===== src/rtl/switch_debounce_encoder_if.sv =====
// Raw switch inputs and cleaned level/event outputs of the switch front end.
// master drives the raw switches; slave is the debounce/encoder block.
interface switch_debounce_encoder_if;
  logic       i_Switch_1;
  logic       i_Switch_2;
  logic       i_Switch_3;
  logic       i_Switch_4;
  logic       o_Switch_1;
  logic       o_Switch_2;
  logic       o_Switch_3;
  logic       o_Switch_4;
  logic       o_Button_DV;
  logic [1:0] o_Button_ID;
  logic       o_Chord;

  modport master (
    output i_Switch_1, i_Switch_2, i_Switch_3, i_Switch_4,
    input  o_Switch_1, o_Switch_2, o_Switch_3, o_Switch_4,
    input  o_Button_DV, o_Button_ID, o_Chord
  );

  modport slave (
    input  i_Switch_1, i_Switch_2, i_Switch_3, i_Switch_4,
    output o_Switch_1, o_Switch_2, o_Switch_3, o_Switch_4,
    output o_Button_DV, o_Button_ID, o_Chord
  );
endinterface


===== src/rtl/switch_debounce_encoder.sv =====
// Sync + debounce 4 switches (level latency DEBOUNCE_CLKS+2), one-cycle release events, no backpressure.
// SWITCH_DEBOUNCE_CHORD_EN adds the switch 1+2 chord output and suppresses its release events.
module switch_debounce_encoder #(
  parameter int DEBOUNCE_CLKS = 250000
) (
  input  logic i_Clk,
  input  logic i_Rst_L,
  switch_debounce_encoder_if.slave sw
);

  localparam int CW = (DEBOUNCE_CLKS > 2) ? $clog2(DEBOUNCE_CLKS) : 1;
  localparam logic [CW-1:0] CNT_MAX = CW'(DEBOUNCE_CLKS - 1);

  logic [3:0]         raw;
  logic [3:0]         meta_q, sync_q;
  logic [3:0]         deb_q, deb_d;
  logic [3:0]         lvl_q;
  logic [3:0][CW-1:0] cnt_q, cnt_d;
  logic [3:0]         pend_q, pend_d;
  logic [3:0]         fall, clr, rel_mask;
  logic               dv_q, dv_d;
  logic [1:0]         id_q, id_d;

  assign raw = {sw.i_Switch_4, sw.i_Switch_3, sw.i_Switch_2, sw.i_Switch_1};

  always_comb begin
    deb_d = deb_q;
    cnt_d = '0;
    for (int n = 0; n < 4; n++) begin
      if (sync_q[n] != deb_q[n]) begin
        if (cnt_q[n] == CNT_MAX) begin
          deb_d[n] = sync_q[n];
        end else begin
          cnt_d[n] = cnt_q[n] + 1'b1;
        end
      end
    end
  end

  // lvl_q is the previous debounced level, so a release is seen one cycle after it lands
  assign fall = lvl_q & ~deb_q & rel_mask;

  always_comb begin
    dv_d = 1'b0;
    id_d = 2'd0;
    clr  = 4'b0000;
    if (pend_q != 4'b0000) begin
      dv_d = 1'b1;
      for (int n = 3; n >= 0; n--) begin
        if (pend_q[n]) id_d = 2'(n);
      end
      clr = 4'b0001 << id_d;
    end
    pend_d = (pend_q & ~clr) | fall;
  end

  always_ff @(posedge i_Clk) begin
    if (!i_Rst_L) begin
      meta_q <= '0;
      sync_q <= '0;
      deb_q  <= '0;
      lvl_q  <= '0;
      cnt_q  <= '0;
      pend_q <= '0;
      dv_q   <= 1'b0;
      id_q   <= 2'd0;
    end else begin
      meta_q <= raw;
      sync_q <= meta_q;
      deb_q  <= deb_d;
      lvl_q  <= deb_q;
      cnt_q  <= cnt_d;
      pend_q <= pend_d;
      dv_q   <= dv_d;
      id_q   <= id_d;
    end
  end

`ifdef SWITCH_DEBOUNCE_CHORD_EN
  logic latch_q, latch_d;
  logic chord_q;

  always_comb begin
    latch_d = latch_q;
    if (deb_q[0] & deb_q[1]) begin
      latch_d = 1'b1;
    end else if (~deb_q[0] & ~deb_q[1]) begin
      latch_d = 1'b0;
    end
  end

  // Latch still reads set on the cycle both releases are detected, so the chord stays silent
  assign rel_mask = latch_q ? 4'b1100 : 4'b1111;

  always_ff @(posedge i_Clk) begin
    if (!i_Rst_L) begin
      latch_q <= 1'b0;
      chord_q <= 1'b0;
    end else begin
      latch_q <= latch_d;
      chord_q <= deb_q[0] & deb_q[1];
    end
  end

  assign sw.o_Chord = chord_q;
`else
  assign rel_mask   = 4'b1111;
  assign sw.o_Chord = 1'b0;
`endif

  assign sw.o_Switch_1  = lvl_q[0];
  assign sw.o_Switch_2  = lvl_q[1];
  assign sw.o_Switch_3  = lvl_q[2];
  assign sw.o_Switch_4  = lvl_q[3];
  assign sw.o_Button_DV = dv_q;
  assign sw.o_Button_ID = id_q;

endmodule


===== src/flat_wrapper.sv =====
// flat-port wrapper written by rule: the top's interface ports become plain ports
module switch_debounce_encoder_flat 
#(
  parameter int DEBOUNCE_CLKS = 250000
)
  (i_Clk, i_Rst_L, sw_i_Switch_1, sw_i_Switch_2, sw_i_Switch_3, sw_i_Switch_4, sw_o_Switch_1, sw_o_Switch_2, sw_o_Switch_3, sw_o_Switch_4, sw_o_Button_DV, sw_o_Button_ID, sw_o_Chord);
  switch_debounce_encoder_if sw_i ();
  input  logic i_Clk;
  input  logic i_Rst_L;
  input wire logic [$bits(sw_i.i_Switch_1)-1:0] sw_i_Switch_1;
  input wire logic [$bits(sw_i.i_Switch_2)-1:0] sw_i_Switch_2;
  input wire logic [$bits(sw_i.i_Switch_3)-1:0] sw_i_Switch_3;
  input wire logic [$bits(sw_i.i_Switch_4)-1:0] sw_i_Switch_4;
  output wire logic [$bits(sw_i.o_Switch_1)-1:0] sw_o_Switch_1;
  output wire logic [$bits(sw_i.o_Switch_2)-1:0] sw_o_Switch_2;
  output wire logic [$bits(sw_i.o_Switch_3)-1:0] sw_o_Switch_3;
  output wire logic [$bits(sw_i.o_Switch_4)-1:0] sw_o_Switch_4;
  output wire logic [$bits(sw_i.o_Button_DV)-1:0] sw_o_Button_DV;
  output wire logic [$bits(sw_i.o_Button_ID)-1:0] sw_o_Button_ID;
  output wire logic [$bits(sw_i.o_Chord)-1:0] sw_o_Chord;
  assign sw_i.i_Switch_1 = sw_i_Switch_1;
  assign sw_i.i_Switch_2 = sw_i_Switch_2;
  assign sw_i.i_Switch_3 = sw_i_Switch_3;
  assign sw_i.i_Switch_4 = sw_i_Switch_4;
  assign sw_o_Switch_1 = sw_i.o_Switch_1;
  assign sw_o_Switch_2 = sw_i.o_Switch_2;
  assign sw_o_Switch_3 = sw_i.o_Switch_3;
  assign sw_o_Switch_4 = sw_i.o_Switch_4;
  assign sw_o_Button_DV = sw_i.o_Button_DV;
  assign sw_o_Button_ID = sw_i.o_Button_ID;
  assign sw_o_Chord = sw_i.o_Chord;
  switch_debounce_encoder #(.DEBOUNCE_CLKS(DEBOUNCE_CLKS)) u_core (.i_Clk(i_Clk), .i_Rst_L(i_Rst_L), .sw(sw_i));
endmodule

===== config.mk =====
export PLATFORM = asap7
export DESIGN_NAME = switch_debounce_encoder_flat
export DESIGN_NICKNAME = d
export VERILOG_FILES = /design/src/rtl/switch_debounce_encoder_if.sv /design/src/rtl/switch_debounce_encoder.sv /design/src/flat_wrapper.sv
export SDC_FILE = /design/constraint.sdc
export NUM_CORES = 1
export LEC_CHECK = 0
export BUFFER_PORTS_ARGS = -buffer_cell BUFx2_ASAP7_75t_R
export CORE_MARGIN = 1.2
export CORE_UTILIZATION = 61
export CORNER = BC
export CTS_BUF_LIST = BUFx16f_ASAP7_75t_R
export DETAILED_ROUTE_END_ITERATION = 7
export PLACE_DENSITY = 0.81
export SYNTH_ARGS = -nofsm -noshare
export SYNTH_HDL_FRONTEND = slang
export SYNTH_SLANG_ARGS = --single-unit

===== constraint.sdc =====
# times in ps, capacitances in fF
create_clock -name i_Clk -period 260 [get_ports i_Clk]
set_input_delay 52 -clock i_Clk [delete_from_list [all_inputs] [get_ports i_Clk]]
set_output_delay 52 -clock i_Clk [all_outputs]
set_load 0.5 [all_outputs]

# == Yosys cells after proc, flatten, opt, wreduce, memory -nomap -nowiden ==
# Cells that the tools add are included.
# word_totals
register_bits,95
output_inout_bits,8
elab_cells,54
# classes
n_addsub,4
eq_ne,8
shift,1
n_mux,7
bitwise,10
reduce_logical,10
# ops
cell,count
"18-bit by 1-bit adder with 18-bit output, second input constant",4
"18-bit == test, second input constant",4
3-bit OR reduction,4
2-bit two-way mux,5
2-bit AND reduction,5
4-bit AND,2
4-bit inverter,2
1-bit inverter,5
4-bit two-way mux,1
1-bit != test,4
4-bit bitwise OR,1
4-bit nonzero test,1
"1-bit by 2-bit << shifter with 4-bit output, first input constant",1
1-bit two-way mux,1

# == Depth between registers and ports, before layout ==
# Gate-level depths: netlist of the first run.
# logic_depth
depth_word,10
depth_mapped,6
ltp_nobuf,5

# == Worst setup path before layout of the first run ==
# Ideal clock, no wire load.
# synth_timing
path_kind,register to register
startpoint,register u_core.cnt_q[54] in the netlist's numbering
endpoint,register u_core.cnt_q[71] in the netlist's numbering
setup_ps,15.0
arrival_time_ps,200.8
required_ps,245.0
slack_ps,44.1
path_stages_with_launch,7
n_path_buf,1
synth_period_minus_slack_ps,215.9
cell_sequence,DFFHQNx1 > OR5x1 > OR3x1 > BUFx3 > OR4x1 > XOR2x2 > AND2x2
# synth_via
elab_chain_cells,2
word_cells_on_any_way,3
# synth_lines
element,line_no,text
start: declaration,switch_debounce_encoder.sv:18,"logic [3:0][CW-1:0] cnt_q, cnt_d;"
start signal: assignment,switch_debounce_encoder.sv:72,cnt_q <= cnt_d;
branches (longest 2 deep; another with 18-bit by 1-bit adder with 18-bit output),n/a,
# Several ways; the timed one is not identified.
# A chain may end at the register's enable or synchronous reset.

# == Final worst setup path of the first run ==
# layout_timing
startpoint,register u_core.cnt_q[18] in the netlist's numbering
endpoint,register u_core.cnt_q[30] in the netlist's numbering
# Same word-level chain as after synthesis.

==> reports/metrics.yaml, run 1 <==
die_h_um: 12.1
m3_length_um: 373
hold_path_depth: 2
yosysTopAreaCell: "DFFHQNx1"
crit_type: "register to register"
post_cts_resized: 0
grt_util_all_layers_pct: 6.68
clk_pin_slew_worst_paths_ps: 11
cts_hold_buf: 0
avgSynthCellArea_um2: 0.138
r2r_cells: 5
finalSetupViolations: 0
slowest_delay_ps: 55
syn_nets: 424
die_w_um: 12.1
cp_slowest_cell: "OR5x1"
ys_seq_elements: 95
status: "complete, no violations"
min_period_ps: 225
maxCapViolations: 0
grt-ovfl-total: 0
rows: 35
avgRoutedWirePerCell_um: 1.50
wl_m2_um: 325
crit_path_end_kind: "register"
rsz0062_at_grt: "no"
h-tree-depth: 3
core-area_um2: 91.3
fin_crit_sh_pct: 86.4
tightest_slew_ps: 74.5
p_per_area_nw_per_um2: 18300
yosysMostFrequentCell: "DFFHQNx1"
cp.arrival_ps: 255
die-area_um2: 147
clk_path_buf_depth: 2
synth.area.top_cells: "DFFHQNx1 (48%), AND3x1 (9.4%), NAND2x1 (5.6%)"
vdd_drop_max_uv: 7950
ys.flop_type: "DFFHQNx1"
grt_pass1_vias: 3214
crit_path_frequent_cell: "OR5x1"
synthArstFlopShare_pct: 0
viasPerCell: 6.62
yosysTopAreaCellShare_pct: 48.2
root_buffer: "BUFx16f"
drv_slew: 0
syn_inst: 418
insertedDiodeCount: 0
io_pins: 14
initial_core_util_pct: 63.0
drt_iter0_drc: 73
drcViolationCount: 0
drt_pass1_iterations: 3
ys_warn_count: 1
netlist_top_cells_count: "DFFHQNx1 (95), AND3x1 (62), INVx1 (37), NAND2x1 (37), AND2x2 (30)"
gp_congestion: 0.532
ys_seq_area_share_pct: 48.2
finalPower_mw: 1.17
crit_required_ps: 290
leakagePower_nw: 39.0
grt_max_degree: 26
yosysUniqueCellTypes: 28
cts_inserted_buffers: 9
start_kind: "register"
fin_nets: 436
hold_viol: 0
wl_m4_um: 45
clk_latency_ps: 38
num_vias: 3343
cts_setup_buffers: 0
path_max_fanout: 8
cts.sinks: 95
holdWs_ps: 24.9
grt_pass1_wl_mm: 1.34
syn2layout_area_growth_pct: 11.0
slew_headroom_pct: 76.7
min_path_type: "input pin to register"
ant_nets: 0
drive_gt1_share_pct: 24.1
syn_area_um2: 57.5
finClkSkew_ps: 3.46
wl_um: 759
path_cells: "OR5x1, OR5x1, OR4x1, NAND2x1, OA211x2"
io_buffer_count: 12
max_freq_ghz: 4.45
tns_ps: 0
tritoncts: "done"
post-dp-hpwl_um: 522
-- critical path, delay by kind of cell, from the launching register on --
kind | cells | cell delay (ps)
flip-flops | 1 | 51
AND/OR/NAND/NOR | 4 | 143
AO/OA/AOI/OAI | 1 | 20
-- sequential cells by signal, summed over array words and instances (netlist names) --
| name | flops |
|---|---|
| u_core.cnt_q | 72 |
| u_core.lvl_q | 4 |
| u_core.pend_q | 4 |
| u_core.deb_q | 4 |
| u_core.sync_q | 4 |
| u_core.meta_q | 4 |
| u_core.sw.o_Button_DV | 1 |
| u_core.sw.o_Button_ID | 2 |
-- worst paths after layout --
check	from	endpoint	slack, ps
min reg2reg	u_core.meta_q[1]$_SDFF_PN0_	u_core.sync_q[1]$_SDFF_PN0_	41
max	u_core.cnt_q[18]$_SDFF_PP0_	u_core.cnt_q[30]$_SDFF_PP0_	35
min	sw_i_Switch_4	u_core.meta_q[3]$_SDFF_PN0_	25
max reg2reg	u_core.cnt_q[18]$_SDFF_PP0_	u_core.cnt_q[30]$_SDFF_PP0_	35
-- report_power, final --
part	internal, mW	total [mW]	switching, mW
clock	0.338	0.594	0.256
combinational	0.00753	0.0167	0.00918
sequential	0.555	0.557	0.00228
-- kinds of logic (layout without fill, tap and decap cells) --
group	count (synthesis)	count (layout)	synth area share (%)
other cells	1	1	0.0760
flops	95	95	48.2
simple gates	222	222	35.4
xor+xnor	22	22	6.13
compound gates	28	28	5.60
buf+inv	50	67	4.66
-- cell type report --
cell class                      instances  area (um2)
Clock buffer                            9        2.89
Fill cell                             415        27.5
Multi-Input combinational cell        272        27.1
Tie cell                                1      0.0437
Inverter                               37        1.62
Sequential cell                        95        27.7
Tap cell                               70        2.04
Timing Repair Buffer                   14        1.05
Clock inverter                          7        1.40
-- per-stage QoR --
stage	util, %	area (um2)	cells	setup slack [ps]
6_report	69.9	63.8	505	35.2
5_1_grt	69.9	63.8	505	29.5
4_1_cts	69.9	63.8	505	37.1
3_5_place_dp	65.2	59.5	489	34.3
3_3_place_gp	65.2	59.5	489	37.0
2_1_floorplan	-	57.5	418	44.1
-- placed cells by master, fill, tap and decap left out, drive strengths merged, types with 4 or more instances in the layout --
| master | n |
|---|---|
| DFFHQN | 95 |
| AND3 | 62 |
| INV | 41 |
| NAND2 | 37 |
| AND2 | 32 |
| OR3 | 23 |
| BUF | 23 |
| OR4 | 19 |
| OAI21 | 17 |
| XOR2 | 16 |
| OR2 | 14 |
| AND4 | 13 |
| NOR2 | 13 |
| OR5 | 7 |
| XNOR2 | 6 |
| OA21 | 4 |
-- per-layer routing --
| layer | vias up | global-route usage, % | share of wire, % |
|---|---|---|---|
| M1 | 1435 | - | - |
| M5 | 0 | 1.89 | 1.8 |
| M4 | 17 | 2.58 | 5.9 |
| M2 | 1780 | 15.0 | 43 |
| M6 | 0 | 0 | 0 |
| M7 | - | 0 | 0 |
| M3 | 111 | 13.1 | 49 |
(Power assumes the default switching activity.)
==> run 2, diff against run 1 <==
--- a/config.mk
+++ b/config.mk
@@ -6,7 +6,6 @@
 export NUM_CORES = 1
 export LEC_CHECK = 0
 export BUFFER_PORTS_ARGS = -buffer_cell BUFx2_ASAP7_75t_R
-export CORE_MARGIN = 1.2
 export CORE_UTILIZATION = 61
 export CORNER = BC
 export CTS_BUF_LIST = BUFx16f_ASAP7_75t_R
==> constraint.sdc (replaced) <==
# times in ps, capacitances in fF
create_clock -name i_Clk -period 260 [get_ports i_Clk]
set_input_delay 26 -clock i_Clk [delete_from_list [all_inputs] [get_ports i_Clk]]
set_output_delay 26 -clock i_Clk [all_outputs]
set_load 0.5 [all_outputs]
==> run 2 against run 1 <==
Effect of this change: sequential power about the same; design area rose by 0.30%; clock power grew 11%; global-route usage rose by 0.67 points; clock skew rose by 2.4 ps; combinational power increased by 8%; highest routed layer unchanged.
==> reports/metrics.yaml, run 2 (same netlist as run 1, synthesis figures left out) <==
grt-ovfl-total: 0  # unchanged
io_buffer_count: 12  # unchanged
finClkSkew_ps: 5.81  # +2.35 ps
top_register: "u_core.cnt_q"
grt_pass1_vias: 3199  # -0.47%
slowest_delay_ps: 51  # -3 ps
status: "complete, no violations"
rsz0062_at_grt: "no"
hold_viol: 0  # unchanged
dpl_cell_area_um2: 59.5  # unchanged
tns_ps: 0  # unchanged
maxCapViolations: 0  # unchanged
grt_util_all_layers_pct: 7.35  # +0.67 points
path_cells: "OR5x1, OR3x1, OR4x1, XOR2x2, AND2x2"
initial_core_util_pct: 63.0  # unchanged
die_h_um: 11.7  # -3.3%
clk_latency_ps: 40  # +3 ps
final_common_cell: "DFFHQNx1"
cts.sinks: 95  # unchanged
fin_crit_sh_pct: 87.0  # +0.55 points
io_pins: 14  # unchanged
root_buffer: "BUFx16f"
fill_cells: 441  # +6.3%
wl_um: 769  # +1.3%
drv_slew: 0  # unchanged
ant_nets: 0  # unchanged
cpLargestDelayFamily: "simple AND/OR/NAND/NOR gates"
reg2reg_to: "u_core.cnt_q[71]$_SDFF_PP0_"
clk_path_buf_depth: 2  # unchanged
die_w_um: 11.7  # -3.3%
drt_pass1_iterations: 3  # unchanged
min_path_type: "input pin to register"
vdd_drop_max_uv: 9480  # +19%
insertedDiodeCount: 0  # unchanged
syn2layout_area_growth_pct: 11.3
largest_reg_flops: 72  # unchanged
reg2reg_slack_ps: 34  # about the same
tightest_slew_ps: 76.2  # +1.72 ps
slew_headroom_pct: 76.2  # -0.54 points
seqCellArea_um2: 27.7  # unchanged
h-tree-depth: 3  # unchanged
drcViolationCount: 0  # unchanged
p_per_area_nw_per_um2: 19300  # +5.5%
grt_pass1_wl_mm: 1.36  # +1.2%
cp_slowest_cell: "DFFHQNx1"
crit_path_end_kind: "register"
fin_nets: 440  # +0.92%
grt_max_degree: 23  # -12%
rows: 35  # unchanged
core-area_um2: 91.3  # unchanged
cp.arrival_ps: 254  # about the same
drive_gt1_share_pct: 24.6  # +0.46 points
min_period_ps: 226  # +1.43 ps
finalSetupViolations: 0  # unchanged
final_cell_mix: "DFFHQNx1 (95), AND3x1 (62), INVx1 (38), NAND2x1 (37), AND2x2 (30)"
tritoncts: "done"
path_max_fanout: 8  # unchanged
drt_iter0_drc: 67  # -8.2%
die-area_um2: 137  # -6.5%
cts_inserted_buffers: 9  # unchanged
post-dp-hpwl_um: 538  # +2.9%
clk_pin_slew_worst_paths_ps: 11  # about the same
gp_congestion: 0.514  # -3.4%
hold_end: "u_core.meta_q[2]$_SDFF_PN0_"
timing.rr.start: "u_core.cnt_q[54]$_SDFF_PP0_"
crit_required_ps: 288  # -2 ps
crit_buf_inv: 0  # unchanged
start_kind: "register"
viasPerCell: 6.65  # +0.49%
fin_area_um2: 64.0  # +0.30%
r2r_cells: 5  # unchanged
avgRoutedWirePerCell_um: 1.51  # +0.52%
leakagePower_nw: 39.8  # +2.0%
max_freq_ghz: 4.42  # -0.63%
hold_path_depth: 3  # +1
crit_type: "register to register"
num_vias: 3386  # +1.3%
multi_input_area_um2: 27.1  # unchanged
hold_start: "sw_i_Switch_3"
## run 2: repair_timing
action	CTS	global route
hold buffers	4	0
gates resized for setup	0	0
setup buffers	0	0
setup endpoints to repair	0	0
hold endpoints to repair	4	0
## run 2: how the worst max path moves through the flow
stage	from	end	slack, ps	depth (start not counted)
finish	u_core.cnt_q[54]$_SDFF_PP0_	u_core.cnt_q[71]$_SDFF_PP0_	34	5
global route	u_core.cnt_q[54]$_SDFF_PP0_	u_core.cnt_q[71]$_SDFF_PP0_	29	5
CTS	u_core.cnt_q[54]$_SDFF_PP0_	u_core.cnt_q[71]$_SDFF_PP0_	36	5
detailed placement	u_core.cnt_q[54]$_SDFF_PP0_	u_core.cnt_q[71]$_SDFF_PP0_	33	5
global placement	u_core.cnt_q[54]$_SDFF_PP0_	u_core.cnt_q[71]$_SDFF_PP0_	37	5
floorplan	u_core.cnt_q[54]$_SDFF_PP0_	u_core.cnt_q[71]$_SDFF_PP0_	44	6
## run 2: worst min-delay path: stages
cell    delay [ps]
BUFx2           10
BUFx2           12
AND2x2          13
## run 2: where the power goes
part	internal [mW]	switching, mW	total, mW	leakage [nW]
Clock	0.426	0.234	0.660	4.16
Sequential	0.555	0.00233	0.558	15.6
Combinational	0.00852	0.00956	0.0181	20.0
Total	0.990	0.245	1.24	39.8
## run 2: routing by layer
metal  track usage, %  vias up  wire (um)
M2               16.7     1799        326
M7                  0        -          0
M1                  -     1443          -
M5               2.07        0         15
M6                  0        0          0
M4               2.32       15         44
M3               14.7      129        382
## run 2: area by class of cell
cell class	instances	area share (%)
multi-input cells	272	42.3
flip-flops and latches	95	43.3
tie cells	1	0.0683
clock inverters	4	0.524
well taps	70	3.19
repair buffers	18	2.10
inverters	37	2.53
clock buffers	12	6.01
## run 2: metrics by stage
stage          instances  total power, mW  worst slack [ps]  utilization, %  hold WS (ps)
4_1_cts              509             1.24              36.2            70.1          10.8
3_3_place_gp         489            0.590              36.8            65.2          39.4
5_1_grt              509             1.25              29.4            70.1          8.75
3_5_place_dp         489            0.590              33.5            65.2          39.6
2_1_floorplan        418            0.589              44.1               -          28.2
6_report             509             1.24              33.8            70.1          8.90
